===== src/rtl/ring_osc_pkg.sv =====
// rtl/ring_osc_pkg.sv - shared state type and default sizing for the ring-oscillator meter
package ring_osc_pkg;

    typedef enum logic [1:0] {
        IDLE = 2'd0,
        ARM  = 2'd1,
        GATE = 2'd2,
        HOLD = 2'd3
    } meter_state_e;

    localparam int DEFAULT_GATE_CYCLES = 1024;
    localparam int DEFAULT_CNT_W       = 16;

endpackage


===== src/rtl/ring_osc_freq_meter_if.sv =====
// rtl/ring_osc_freq_meter_if.sv - start/busy control and valid/ready result port of the meter
interface ring_osc_freq_meter_if #(
    parameter int CNT_W = 16
);
    logic             start;
    logic             busy;
    logic             result_valid;
    logic             result_ready;
    logic [CNT_W-1:0] result_count;
    logic             overflow;

    // Consumer side: requests measurements and accepts results
    modport master (
        output start,
        output result_ready,
        input  busy,
        input  result_valid,
        input  result_count,
        input  overflow
    );

    // Meter side
    modport slave (
        input  start,
        input  result_ready,
        output busy,
        output result_valid,
        output result_count,
        output overflow
    );
endinterface


===== src/rtl/osc_edge_sync.sv =====
// rtl/osc_edge_sync.sv - 3-flop synchronizer with rising-edge pulse for an asynchronous oscillator tap
module osc_edge_sync (
    input  logic clk,
    input  logic rst_n,
    input  logic async_in,
    output logic rise
);
    // sync_q[0]/[1] are the metastability stages, sync_q[2] is the delayed copy for edge detection
    logic [2:0] sync_q;
    logic [2:0] sync_d;

    // Shift the raw input one stage per clock
    always_comb begin
        sync_d = {sync_q[1:0], async_in};
    end

    // Synchronizer register chain
    always_ff @(posedge clk or negedge rst_n) begin
        if (!rst_n) begin
            sync_q <= 3'b000;
        end else begin
            sync_q <= sync_d;
        end
    end

    assign rise = sync_q[1] & ~sync_q[2];

endmodule


===== src/rtl/ring_osc_freq_meter.sv =====
// rtl/ring_osc_freq_meter.sv - counts oscillator rising edges over a fixed gate window of clk cycles
module ring_osc_freq_meter
    import ring_osc_pkg::*;
#(
    parameter int GATE_CYCLES = DEFAULT_GATE_CYCLES,
    parameter int CNT_W       = DEFAULT_CNT_W
) (
    input  logic                 clk,
    input  logic                 rst_n,
    input  logic                 osc_in,
    ring_osc_freq_meter_if.slave meter
);
    localparam int             GW        = $clog2(GATE_CYCLES + 1);
    localparam logic [GW-1:0]  GATE_LAST = GW'(GATE_CYCLES - 1);

    logic rise;

    meter_state_e     state_q, state_d;
    logic [CNT_W-1:0] edge_cnt_q, edge_cnt_d;
    logic [GW-1:0]    gate_cnt_q, gate_cnt_d;
    logic [CNT_W-1:0] result_count_q, result_count_d;
    logic             overflow_q, overflow_d;

    osc_edge_sync u_sync (
        .clk      (clk),
        .rst_n    (rst_n),
        .async_in (osc_in),
        .rise     (rise)
    );

    // Next-state, counter and result-register logic
    always_comb begin
        state_d        = state_q;
        edge_cnt_d     = edge_cnt_q;
        gate_cnt_d     = gate_cnt_q;
        result_count_d = result_count_q;
        overflow_d     = overflow_q;

        case (state_q)
            IDLE: begin
                if (meter.start) begin
                    state_d = ARM;
                end
            end
            ARM: begin
                edge_cnt_d     = '0;
                gate_cnt_d     = '0;
                result_count_d = '0;
                overflow_d     = 1'b0;
                state_d        = GATE;
            end
            GATE: begin
                // Saturate rather than wrap so a too-fast oscillator never reads as slow
                if (rise) begin
                    if (&edge_cnt_q) begin
                        overflow_d = 1'b1;
                    end else begin
                        edge_cnt_d = edge_cnt_q + CNT_W'(1);
                    end
                end
                gate_cnt_d = gate_cnt_q + GW'(1);
                if (gate_cnt_q == GATE_LAST) begin
                    result_count_d = edge_cnt_d;
                    state_d        = HOLD;
                end
            end
            HOLD: begin
                if (meter.result_ready) begin
                    state_d = IDLE;
                end
            end
            default: begin
                state_d = IDLE;
            end
        endcase
    end

    // State, counters and result register
    always_ff @(posedge clk or negedge rst_n) begin
        if (!rst_n) begin
            state_q        <= IDLE;
            edge_cnt_q     <= '0;
            gate_cnt_q     <= '0;
            result_count_q <= '0;
            overflow_q     <= 1'b0;
        end else begin
            state_q        <= state_d;
            edge_cnt_q     <= edge_cnt_d;
            gate_cnt_q     <= gate_cnt_d;
            result_count_q <= result_count_d;
            overflow_q     <= overflow_d;
        end
    end

    assign meter.busy         = (state_q == ARM) || (state_q == GATE);
    assign meter.result_valid = (state_q == HOLD);
    assign meter.result_count = result_count_q;
    assign meter.overflow     = overflow_q;

endmodule

===== src/flat_wrapper.sv =====
// flat-port wrapper written by rule: the top's interface ports become plain ports
module ring_osc_freq_meter_flat import ring_osc_pkg::*;
#(
    parameter int GATE_CYCLES = DEFAULT_GATE_CYCLES,
    parameter int CNT_W       = DEFAULT_CNT_W
)
  (clk, rst_n, osc_in, meter_start, meter_result_ready, meter_busy, meter_result_valid, meter_result_count, meter_overflow);
  ring_osc_freq_meter_if #(.CNT_W(CNT_W)) meter_i ();
  input  logic clk;
  input  logic rst_n;
  input  logic osc_in;
  input wire logic [$bits(meter_i.start)-1:0] meter_start;
  input wire logic [$bits(meter_i.result_ready)-1:0] meter_result_ready;
  output wire logic [$bits(meter_i.busy)-1:0] meter_busy;
  output wire logic [$bits(meter_i.result_valid)-1:0] meter_result_valid;
  output wire logic [$bits(meter_i.result_count)-1:0] meter_result_count;
  output wire logic [$bits(meter_i.overflow)-1:0] meter_overflow;
  assign meter_i.start = meter_start;
  assign meter_i.result_ready = meter_result_ready;
  assign meter_busy = meter_i.busy;
  assign meter_result_valid = meter_i.result_valid;
  assign meter_result_count = meter_i.result_count;
  assign meter_overflow = meter_i.overflow;
  ring_osc_freq_meter #(.GATE_CYCLES(GATE_CYCLES), .CNT_W(CNT_W)) u_core (.clk(clk), .rst_n(rst_n), .osc_in(osc_in), .meter(meter_i));
endmodule

===== config.mk =====
export PLATFORM = asap7
export DESIGN_NAME = ring_osc_freq_meter_flat
export DESIGN_NICKNAME = d
export VERILOG_FILES = /design/src/rtl/ring_osc_pkg.sv /design/src/rtl/ring_osc_freq_meter_if.sv /design/src/rtl/osc_edge_sync.sv /design/src/rtl/ring_osc_freq_meter.sv /design/src/flat_wrapper.sv
export SDC_FILE = /design/constraint.sdc
export NUM_CORES = 1
export LEC_CHECK = 0
export BUFFER_PORTS_ARGS = -buffer_cell BUFx4_ASAP7_75t_R
export CAP_MARGIN = 20
export CORE_MARGIN = 1.5
export CORE_UTILIZATION = 38
export CORNER = BC
export DETAILED_ROUTE_END_ITERATION = 10
export HOLD_SLACK_MARGIN = 2.0
export PLACE_DENSITY = 0.67
export SLEW_MARGIN = 20
export SYNTH_ARGS = -nofsm -noshare
export SYNTH_HDL_FRONTEND = slang
export SYNTH_SLANG_ARGS = --single-unit

===== constraint.sdc =====
# times in ps, capacitances in fF
create_clock -name clk -period 230 [get_ports clk]
set_clock_uncertainty 10 [all_clocks]
set_input_delay 23 -clock clk [delete_from_list [all_inputs] [get_ports clk]]
set_output_delay 23 -clock clk [all_outputs]
set_load 2 [all_outputs]

# Word level (Yosys, flattened, before mapping)
# Cells that the tools add are included.
# totals
in_bits,5
register_bits,49
# classes
mux,13
n_eq_ne,9
n_reduce_logical,7
bitwise,2
add_sub_neg,2
# ops
op,count
$pmux 16 s2,2
$mux 16,3
$pmux 11 s2,1
$add 16x1->16 const B,1
$reduce_and 16->1,1
$add 11x1->11 const B,1
$eq 11x10->1 const B,1
$pmux 2 s4,1
$mux 2,3
$ne 2x1->1 const B,3
$reduce_and 3->1,2
$eq 2x2->1 const B,2
$ne 2x2->1 const B,2
$eq 2x1->1 const B,1
$logic_not 2->1,1
$mux 1,2
$pmux 1 s2,1
$reduce_and 2->1,1
$reduce_bool 2->1,1
$and 1x1->1,1
$logic_or 1x1->1,1
$not 1->1,1

# Depth between registers and ports, before layout
# Gate-level depths: netlist of the first run.
# logic_depth
depth_word,5
depth_mapped,7
ltp_nobuf,6

# Hierarchy
# Synthesis of the first run repeated with hierarchy kept, for this count alone.
# hier_totals
hier_cells,295
area_unflattened_um2,41.188
# modules_own_cells
module,cells_per_inst,area_each_um2,seq_area_each_um2,instances
ring_osc_freq_meter,288,39.730,17.438,1
osc_edge_sync,7,1.458,1.137,1

# Worst setup path after synthesis of the first run
# No wires, ideal clock.
# synth_path
path_kind,register to register
startpoint,register u_core.edge_cnt_q[3]
endpoint,register u_core.edge_cnt_q[3]
t_required_ps,203.7
arrival_time_ps,215.5
path_buffers,1
setup_time_ps,16.3
path_slack_ps,-11.8
path_stages_with_launch,7
path_cell_list,DFFASRHQNx1 OR5x1 OR5x1 BUFx6f OR3x2 OA21x2 OAI22x1
# synth_via
elab_chain_len,4
word_cells_on_any_way,5
classes_between,add/sub (1); mux (3); reduce/logical (1)
# synth_rtl
element,line,source
start: declaration,ring_osc_freq_meter.sv:19,"logic [CNT_W-1:0] edge_cnt_q, edge_cnt_d;"
start signal: assignment,ring_osc_freq_meter.sv:88,edge_cnt_q <= edge_cnt_d;
$add 16x1->16 or $reduce_and 16->1 (tied branches),"ring_osc_freq_meter.sv:58, ring_osc_freq_meter.sv:55",
$mux 16,ring_osc_freq_meter.sv:55,if (&edge_cnt_q) begin
$mux 16 (*),ring_osc_freq_meter.sv:54,if (rise) begin
$pmux 16 s2 (*),ring_osc_freq_meter.sv:39,case (state_q)
# Every way passes the cells marked *; elsewhere a longest branch is shown, timed or not.
# A chain may end at the register's enable or synchronous reset.

# Worst setup path after layout of the first run
# layout_path
startpoint,register u_core.edge_cnt_q[6]
endpoint,register u_core.result_count_q[13] (netlist: u_core.meter.result_count[13])
# layout_via
elab_chain_len,5
word_cells_on_any_way,6
classes_between,add/sub (1); mux (4); reduce/logical (1)
# layout_rtl
element,line,source
$add 16x1->16 or $reduce_and 16->1 (tied branches),"ring_osc_freq_meter.sv:58, ring_osc_freq_meter.sv:55",
$mux 16 (*),ring_osc_freq_meter.sv:55,
$mux 16 (*),ring_osc_freq_meter.sv:54,
$mux 16 (*),ring_osc_freq_meter.sv:62,if (gate_cnt_q == GATE_LAST) begin
$pmux 16 s2 (*),ring_osc_freq_meter.sv:39,
end signal: assignment,ring_osc_freq_meter.sv:90,result_count_q <= result_count_d;
end: declaration,ring_osc_freq_meter.sv:21,"logic [CNT_W-1:0] result_count_q, result_count_d;"
# Every way passes the cells marked *; elsewhere a longest branch is shown, timed or not. The select of a mux whose other input is x is not followed.

==> flow_metrics.tcl, run 1 <==
set metrics [dict create \
    antenna_cells 0 \
    wl_m4_um 64 \
    required_ps 251 \
    numCtsBuffers 5 \
    p_per_area_nw_per_um2 16900 \
    m2_length_um 318 \
    tightestPinTransition_ps 174 \
    die_h_um 13.3 \
    setup_viol 0 \
    layout-drive-gt1-share 0.317 \
    area_delta_synth_final_pct 25.2 \
    period_minus_slack_ps 226 \
    worstSkewPairLatency_ps 42 \
    crit_arrival_ps 247 \
    path_delay_family "simple AND/OR/NAND/NOR gates" \
    multiInputGateArea_um2 18.7 \
    critPathLaunchType "register" \
    cts_root_buf "BUFx2" \
    tns_ps 0 \
    vias_per_cell 6.24 \
    io_pins 24 \
    internal_power_mw 0.474 \
    num_rows 37 \
    cp_num_buf_inv 0 \
    cp_cell_sequence "OR5x1 > OR5x2 > OR3x4 > XOR2x2 > OA21x2" \
    seq_area_um2 18.6 \
    drc 0 \
    syn-cell-area_um2 40.7 \
    ys_types 33 \
    route.m3.wl_um 380 \
    combPwrFrac 0.534 \
    p_sw_mw 0.386 \
    cts_tree "done" \
    cts.clk_slew.worst_paths_ps 32 \
    start_util 0.395 \
    max_stage_delay_ps 47 \
    dp_cells 453 \
    hold_class "in -> reg" \
    synth.avg_cell_area_um2 0.142 \
    grt_pass1_vias 2741 \
    period_share 0.982 \
    grt-ovfl-total 0 \
    fillers 552 \
    outcome "finished, final reports clean" \
    grt_max_degree 50 \
    seqPwrFrac 0.294 \
    yosysSeqAreaShare 0.456 \
    place.gp.congestion 0.572 \
    drtPass1Iterations 4 \
    synth_warnings 1 \
    die_w_um 13.3 \
    crit_type "reg -> reg" \
    post_drt_wl_per_cell_um 1.65 \
    nNetsFinal 402 \
    cts.sink_count 49 \
    critical_path.max_fanout 7 \
    ctsHtreeMaxLevel 2 \
    hold_viol 0 \
    ant_nets 0 \
    whs_ps 7.53 \
    synth-seq-cells 49 \
    portBuffers 23 \
    dp_hpwl_um 593 \
    p_leak_nw 27.5 \
    fmax_ghz 4.43 \
    clock_power_share 0.172 \
    synthesis.instances 286 \
    clockBufferDepth 2 \
    cp-end-kind "register" \
    maxSlewHeadroom 0.457 \
    die_area_um2 178 \
    grt_usage 0.0546 \
    p_sw_frac 0.449 \
    finalNonFillerCells 472 \
    grt_pass1_wl_um 1300 \
    num_vias 2947 \
    drt-total-wl_um 778 \
    cp_slowest_cell "DFFASRHQNx1" \
    cap_violations 0 \
    peakVddDrop_v 0.00698 \
    maxSlewViolCount 0 \
    drtIter0Drc 68 \
    core_area_um2 103 \
]
final timing paths:
path | startpoint | endpoint | slack (ps) | depth (start not counted)
min in group asynchronous | rst_n | u_core.gate_cnt_q[9]$_DFFE_PN0P_ | 16 | 3
max reg2reg | u_core.edge_cnt_q[6]$_DFFE_PN0P_ | u_core.meter.result_count[13]$_DFFE_PN0P_ | 4 | 5
max in group asynchronous | rst_n | u_core.edge_cnt_q[0]$_DFFE_PN0P_ | 147 | 3
max | u_core.edge_cnt_q[6]$_DFFE_PN0P_ | u_core.meter.result_count[13]$_DFFE_PN0P_ | 4 | 5
min | osc_in | u_core.u_sync.sync_q[0]$_DFF_PN0_ | 8 | 4
min reg2reg | u_core.u_sync.sync_q[0]$_DFF_PN0_ | u_core.u_sync.sync_q[1]$_DFF_PN0_ | 22 | 1
worst reg2reg max path, stage delays in order, from the launching register on:
cell and delay [ps]:
DFFASRHQNx1 47, OR5x1 37, OR5x2 44, OR3x4 37, XOR2x2 26, OA21x2 16
sequential cells by signal, summed over array words and instances (netlist names):
register                   count
u_core.u_sync.sync_q           3
u_core.meter.result_count     16
u_core.state_q                 2
u_core.gate_cnt_q             11
u_core.meter.overflow          1
u_core.edge_cnt_q             16
logic make-up (layout without fill, tap and decap cells):
group / after synthesis / in the layout / share of synthesized area
flip-flops: 49 / 49 / 0.456
AO/OA/AOI/OAI: 81 / 81 / 0.227
XOR/XNOR: 7 / 7 / 0.0276
AND/OR/NAND/NOR: 84 / 84 / 0.201
adder cells (fa/ha/maj): 1 / 1 / 0.00322
other: 1 / 49 / 0.00107
buffers and inverters: 63 / 127 / 0.0835
layout make-up:
cell class / count / share of cell area
Tap cell: 74 / 0.0424
Multi-Input combinational cell: 173 / 0.367
Sequential cell: 49 / 0.365
Clock buffer: 6 / 0.00859
Tie cell: 49 / 0.0421
Clock inverter: 2 / 0.00343
Inverter: 47 / 0.0409
Timing Repair Buffer: 72 / 0.131
per-layer routing:
layer,share of wire,vias up,global-route usage
M3,0.49,123,0.108
M6,0,0,0
M1,-,1158,-
M5,0.019,0,0.0125
M7,0,-,0
M4,0.082,13,0.0157
M2,0.41,1653,0.130
cell usage in the layout, fill, tap and decap left out:
| cell | netlist | layout |
|---|---|---|
| OR3x1 | 12 | 12 |
| OR5x2 | 0 | 1 |
| BUFx4 | 1 | 23 |
| BUFx2 | 13 | 15 |
| OAI21x1 | 17 | 17 |
| OR3x2 | 1 | 1 |
| XOR2x2 | 2 | 2 |
| AO21x1 | 21 | 21 |
| DFFASRHQNx1 | 49 | 49 |
| OR4x1 | 10 | 10 |
| AO22x1 | 2 | 2 |
| OA211x2 | 8 | 8 |
| XNOR2x2 | 5 | 5 |
| OA21x2 | 10 | 10 |
| NOR3x1 | 3 | 3 |
| OR5x1 | 5 | 4 |
| OR2x2 | 7 | 7 |
| AO32x1 | 3 | 3 |
| INVx3 | 0 | 1 |
| AO221x1 | 1 | 1 |
| AND2x2 | 4 | 4 |
| AOI21x1 | 2 | 2 |
| NAND3x1 | 1 | 1 |
| NAND2x1 | 11 | 11 |
| MAJx2 | 1 | 1 |
| INVx1 | 47 | 46 |
| AND5x1 | 1 | 1 |
| OR3x4 | 2 | 2 |
| INVx4 | 0 | 2 |
| TIEHIx1 | 1 | 49 |
| BUFx3 | 0 | 37 |
| NOR2x1 | 13 | 13 |
| BUFx6f | 2 | 3 |
| AND4x2 | 1 | 1 |
| OAI22x1 | 17 | 17 |
| OR4x2 | 3 | 3 |
| AND3x1 | 10 | 10 |
cells in the mapped netlist:
cell         number  area share
BUFx6f            2      0.0072
INVx1            47       0.051
NAND3x1           1      0.0039
AO32x1            3      0.0086
OR3x4             2      0.0064
BUFx4             1      0.0025
AND3x1           10       0.021
OR3x1            12       0.026
NOR3x1            3       0.012
AND2x2            4      0.0086
MAJx2             1      0.0032
XOR2x2            2      0.0079
XNOR2x2           5       0.020
TIEHIx1           1      0.0011
OAI21x1          17       0.049
OR3x2             1      0.0025
OA211x2           8       0.023
OA21x2           10       0.025
AND4x2            1      0.0029
AO21x1           21       0.045
AOI21x1           2      0.0057
AO221x1           1      0.0036
NAND2x1          11       0.024
NOR2x1           13       0.028
OR4x1            10       0.025
AND5x1            1      0.0029
AO22x1            2      0.0064
OR2x2             7       0.015
OR5x1             5       0.014
OR4x2             3      0.0086
BUFx2            13       0.023
OAI22x1          17       0.061
DFFASRHQNx1      49        0.46
through the flow:
stage,area [µm²],total power [mW],util,setup slack (ps)
5_1_grt,50.9,0.895,0.494,-2.01
4_1_cts,50.8,0.860,0.493,0.919
2_1_floorplan,42.8,0.590,-,-5.31
3_5_place_dp,49.4,0.700,0.479,8.52
6_report,50.9,0.860,0.494,4.18
3_3_place_gp,49.4,0.697,0.479,10.4
what timing repair did:
item                                    4_1_cts  5_1_grt
endpoints found under the hold margin        51        0
hold buffers                                  9        0
pin swaps                                     0        2
setup buffers                                 1        1
resized for setup                             1        3
endpoints found under the setup margin        1        7
power groups by stage:
| stage | clock network (mW) | registers [mW] | logic [mW] |
|---|---|---|---|
| 6_report | 0.148 | 0.253 | 0.460 |
| 5_1_grt | 0.160 | 0.255 | 0.481 |
| 2_1_floorplan | 0 | 0.269 | 0.321 |
| 3_3_place_gp | 0 | 0.261 | 0.436 |
| 4_1_cts | 0.153 | 0.253 | 0.453 |
| 3_5_place_dp | 0 | 0.261 | 0.439 |
Note: power is estimated with default switching activity, not from simulation.
==> inputs of run 2 (changes only) <==
--- a/constraint.sdc
+++ b/constraint.sdc
@@ -5,2 +5,2 @@
 set_output_delay 23 -clock clk [all_outputs]
-set_load 2 [all_outputs]
+set_load 1 [all_outputs]
==> run 2 against run 1 <==
Compared with the run above: total power is 0.22% lower; critical path depth stayed put; first-iteration DRC count is 4.4% higher; flip-flop and latch count stayed put; fmax hardly changed; routed wire length is 0.26% higher; sequential power hardly changed; hold slack better by 0.096 ps; critical endpoint unchanged.
==> flow_metrics.tcl, run 2 (synthesized netlist as in run 1, its figures left out) <==
set metrics [dict create \
    grt-ovfl-total 0 \
    cts.clk_slew.worst_paths_ps 32 \
    die_h_um 13.3 \
    p_per_area_nw_per_um2 16900 \
    combPwrFrac 0.532 \
    place.gp.congestion 0.572 \
    drt-total-wl_um 780 \
    required_ps 251 \
    grt_max_degree 50 \
    grt_pass1_vias 2741 \
    clock_power_share 0.173 \
    core_area_um2 103 \
    critical_path.max_fanout 7 \
    outcome "finished, final reports clean" \
    maxSlewHeadroom 0.455 \
    fillers 552 \
    period_share 0.982 \
    vias_per_cell 6.29 \
    clockBufferDepth 2 \
    p_total_mw 0.858 \
    fmax_ghz 4.43 \
    area_delta_synth_final_pct 25.2 \
    hold_viol 0 \
    die_area_um2 178 \
    cap_violations 0 \
    cts_tree "done" \
    final_cell_mix "DFFASRHQNx1 (49), TIEHIx1 (49), INVx1 (46)" \
    cts.sink_count 49 \
    maxSlewViolCount 0 \
    cp-end-kind "register" \
    drtIter0Drc 71 \
    num_vias 2968 \
    r2r_start "u_core.edge_cnt_q[6]$_DFFE_PN0P_" \
    finalNonFillerCells 472 \
    hold_depth 4 \
    crit_arrival_ps 247 \
    grt_usage 0.0546 \
    io_pins 24 \
    dp_cells 453 \
    ant_nets 0 \
    num_rows 37 \
    nNetsFinal 402 \
    peakVddDrop_v 0.00701 \
    r2r_cells 5 \
    worstHoldStart "osc_in" \
    drc 0 \
    cts_root_buf "BUFx2" \
    ctsHtreeMaxLevel 2 \
    critPathLaunchType "register" \
    layout-drive-gt1-share 0.317 \
    crit_type "reg -> reg" \
    p_leak_nw 27.5 \
    tightestPinTransition_ps 174 \
    grt_pass1_wl_um 1300 \
    min_to "u_core.u_sync.sync_q[0]$_DFF_PN0_" \
    p_sw_frac 0.447 \
    drtPass1Iterations 4 \
    die_w_um 13.3 \
    start_util 0.395 \
    seqPwrFrac 0.295 \
    rrSetupSlack_ps 4 \
    setup_viol 0 \
    period_minus_slack_ps 226 \
    post_drt_wl_per_cell_um 1.65 \
    numCtsBuffers 5 \
    dp_hpwl_um 593 \
    internal_power_mw 0.474 \
    worstSkewPairLatency_ps 42 \
    p_sw_mw 0.384 \
    r2r-end "u_core.meter.result_count[13]$_DFFE_PN0P_" \
    hold_class "in -> reg" \
    antenna_cells 0 \
    portBuffers 23 \
    whs_ps 7.62 \
]
run 2: cell counts in the layout (fill, tap and decap cells not counted):
Identical to the previous run, type by type.
run 2: final cells by class:
class / count / area [µm²] / share of cell area
multi-input combinational: 173 / 18.7 / 0.367
tap: 74 / 2.16 / 0.0424
tie: 49 / 2.14 / 0.0421
clock buffer: 6 / 0.437 / 0.00859
timing repair buffer: 72 / 6.68 / 0.131
clock inverter: 2 / 0.175 / 0.00343
inverter: 47 / 2.08 / 0.0409
sequential: 49 / 18.6 / 0.365
run 2: worst max-delay path by stage:
stage,startpoint,endpoint,slack [ps],depth (start not counted)
finish,u_core.edge_cnt_q[6]$_DFFE_PN0P_,u_core.meter.result_count[13]$_DFFE_PN0P_,4,5
global route,u_core.state_q[1]$_DFFE_PN0P_,meter_busy,-2,5
CTS,u_core.state_q[1]$_DFFE_PN0P_,meter_busy,2,5
detailed placement,u_core.edge_cnt_q[6]$_DFFE_PN0P_,u_core.meter.result_count[13]$_DFFE_PN0P_,9,5
global placement,u_core.edge_cnt_q[6]$_DFFE_PN0P_,u_core.meter.result_count[13]$_DFFE_PN0P_,10,5
floorplan,u_core.edge_cnt_q[2]$_DFFE_PN0P_,u_core.edge_cnt_q[3]$_DFFE_PN0P_,-5,7
run 2: power by group through the flow:
stage / Clock (mW) / Sequential (mW) / Combinational, mW
2_1_floorplan: 0 / 0.269 / 0.318
3_3_place_gp: 0 / 0.261 / 0.433
3_5_place_dp: 0 / 0.261 / 0.436
4_1_cts: 0.153 / 0.253 / 0.451
5_1_grt: 0.160 / 0.255 / 0.478
6_report: 0.149 / 0.253 / 0.457
run 2: stage by stage:
step,setup WS [ps],setup TNS (ps),util,area (µm²)
floorplan,-5.18,-22.4,-,42.8
global placement,10.4,0,0.479,49.4
detailed placement,8.52,0,0.479,49.4
CTS,1.91,0,0.493,50.8
global route,-1.53,-1.53,0.494,50.9
finish,4.16,0,0.494,50.9
run 2: worst max-delay path, stage by stage, from the launching register on:
cell	delay (ps)
DFFASRHQNx1	47
OR5x1	37
OR5x2	44
OR3x4	36
XOR2x2	26
OA21x2	16
run 2: repair_timing:
item | 4_1_cts | 5_1_grt
gates resized for setup | 1 | 3
hold endpoints to repair | 51 | 0
hold buffers | 9 | 0
setup endpoints to repair | 1 | 7
setup buffers | 1 | 1
pin swaps | 0 | 1
run 2: per-layer routing:
metal	wire length [µm]	vias up	global-route usage
M1	-	1158	-
M2	318	1664	0.130
M3	382	133	0.108
M4	64	13	0.0157
M5	15	0	0.0125
M6	0	0	0
M7	0	-	0
==> inputs of run 3 (changes only) <==
- PLACE_DENSITY: 0.67 -> 0.63
==> run 3 against run 2 <==
Compared with the run above: count of clock-buffer cells in the layout rose by 1; cell count is 0.21% higher; clock power up 9%; via count rose by 3.2%; final area up 0.37%; critical path type unchanged; critical endpoint unchanged; largest power group unchanged; highest routed layer unchanged.
==> flow_metrics.tcl, run 3 (synthesized netlist as in run 1, its figures left out) <==
set metrics [dict create \
    outcome "finished, final reports clean" \
    hold_class "in -> reg" \
    rrSetupSlack_ps 2 \
    p_total_mw 0.865 \
    r2r-end "u_core.meter.result_count[13]$_DFFE_PN0P_" \
    maxSlewViolCount 0 \
    combPwrFrac 0.521 \
    seqPwrFrac 0.291 \
    maxSlewHeadroom 0.501 \
    num_vias 3063 \
    clockBufferDepth 2 \
    cp_num_buf_inv 1 \
    cts.sink_count 49 \
    path_delay_family "simple AND/OR/NAND/NOR gates" \
    cts_root_buf "BUFx2" \
    core_area_um2 103 \
    grt-ovfl-total 0 \
    drt-total-wl_um 807 \
    r2r_cells 6 \
    internal_power_mw 0.485 \
    grt_max_degree 50 \
    p_sw_frac 0.440 \
    die_h_um 13.3 \
    drtIter0Drc 72 \
    utilization 0.496 \
    period_share 0.990 \
    cts.clk_slew.worst_paths_ps 33 \
    tns_ps 0 \
    grt_usage 0.0564 \
    r2r_start "u_core.edge_cnt_q[6]$_DFFE_PN0P_" \
    worstHoldStart "osc_in" \
    required_ps 251 \
    dp_cells 452 \
    layout-drive-gt1-share 0.316 \
    post_drt_wl_per_cell_um 1.71 \
    fmax_ghz 4.39 \
    cp_slowest_cell "DFFASRHQNx1" \
    nNetsFinal 403 \
    dp_hpwl_um 600 \
    finalNonFillerCells 473 \
    whs_ps 7.29 \
    num_rows 37 \
    rsz0062_at_grt "true" \
    io_pins 24 \
    grt_pass1_vias 2818 \
    die_w_um 13.3 \
    ant_nets 0 \
    drc 0 \
    final_cell_mix "DFFASRHQNx1 (49), TIEHIx1 (49), INVx1 (46)" \
    cp-end-kind "register" \
    place.gp.congestion 0.548 \
    start_util 0.395 \
    crit_arrival_ps 249 \
    grt_pass1_wl_um 1360 \
    critPathLaunchType "register" \
    die_area_um2 178 \
    period_minus_slack_ps 228 \
    cts_tree "done" \
    p_sw_mw 0.381 \
    setup_viol 0 \
    crit_type "reg -> reg" \
    antenna_cells 0 \
    p_per_area_nw_per_um2 16900 \
    cp_cell_sequence "OR5x1 > OR5x1 > BUFx3 > OR3x4 > XOR2x2 > OA21x2" \
    hold_viol 0 \
    critical_path.max_fanout 2 \
    worstSkewPairLatency_ps 43 \
    p_leak_nw 27.9 \
    clock_power_share 0.188 \
    area_delta_synth_final_pct 25.7 \
    numCtsBuffers 5 \
    cp-endpoint "u_core.meter.result_count[13]$_DFFE_PN0P_" \
    cpMostUsedCell "OR5x1" \
    portBuffers 23 \
    vias_per_cell 6.48 \
    crit_start "u_core.edge_cnt_q[6]$_DFFE_PN0P_" \
    max_stage_delay_ps 47 \
    cap_violations 0 \
    ctsHtreeMaxLevel 2 \
    peakVddDrop_v 0.00492 \
    tightestPinTransition_ps 160 \
    drtPass1Iterations 2 \
    cp.depth 6 \
]
[run 3: changes by cell type in the layout (fill, tap and decap cells not counted), sizes merged]
cell  delta
INV      -1
BUF      +2
[run 3: layout make-up]
class / count / area [µm²]
tie: 49 / 2.14
clock buffer: 7 / 0.612
tap: 74 / 2.16
sequential: 49 / 18.6
multi-input combinational: 173 / 18.7
clock inverter: 1 / 0.0729
inverter: 47 / 2.07
timing repair buffer: 73 / 6.82
fill: 569 / 51.9
[run 3: worst register-to-register path, delay by kind of cell, from the launching register on]
kind / cells / stage delay, ps
flops: 1 / 47
xor+xnor: 1 / 26
compound gates: 1 / 16
simple gates: 3 / 102
buf+inv: 1 / 17
[run 3: through the flow]
step | setup WS [ps] | area (µm²)
after floorplan | -5.18 | 42.8
after detailed placement | 3.99 | 49.4
after global routing | -3.18 | 51.1
after global placement | 6.83 | 49.4
final | 2.22 | 51.1
after CTS | 0.482 | 50.8
[run 3: worst min path at each step]
stage                                              endpoint  cells after the start
final                     u_core.u_sync.sync_q[0]$_DFF_PN0_                      4
after CTS                 u_core.u_sync.sync_q[0]$_DFF_PN0_                      4
after detailed placement  u_core.u_sync.sync_q[0]$_DFF_PN0_                      1
after global routing      u_core.u_sync.sync_q[0]$_DFF_PN0_                      4
after floorplan            u_core.edge_cnt_q[0]$_DFFE_PN0P_                      0
after global placement    u_core.u_sync.sync_q[0]$_DFF_PN0_                      1
[run 3: timing repair]
action / in CTS / in global routing
pin swaps: 1 / 3
setup endpoints to repair: 3 / 5
setup buffers: 1 / 3
gates resized for setup: 1 / 2
hold buffers: 9 / 0
endpoints found under the hold margin: 51 / 0
[run 3: metal layers]
layer | vias to the layer above | routed length, µm | GRT usage
M7 | - | 0 | 0
M6 | 0 | 0 | 0
M5 | 0 | 12 | 0.0123
M4 | 17 | 56 | 0.0151
M3 | 138 | 400 | 0.113
M2 | 1748 | 336 | 0.134
M1 | 1160 | - | -
[run 3: power groups by stage]
stage	logic (mW)	clock network, mW	registers (mW)
after global routing	0.471	0.173	0.253
after floorplan	0.318	0	0.269
after global placement	0.435	0	0.258
after CTS	0.447	0.165	0.251
after detailed placement	0.438	0	0.258
final	0.451	0.162	0.252
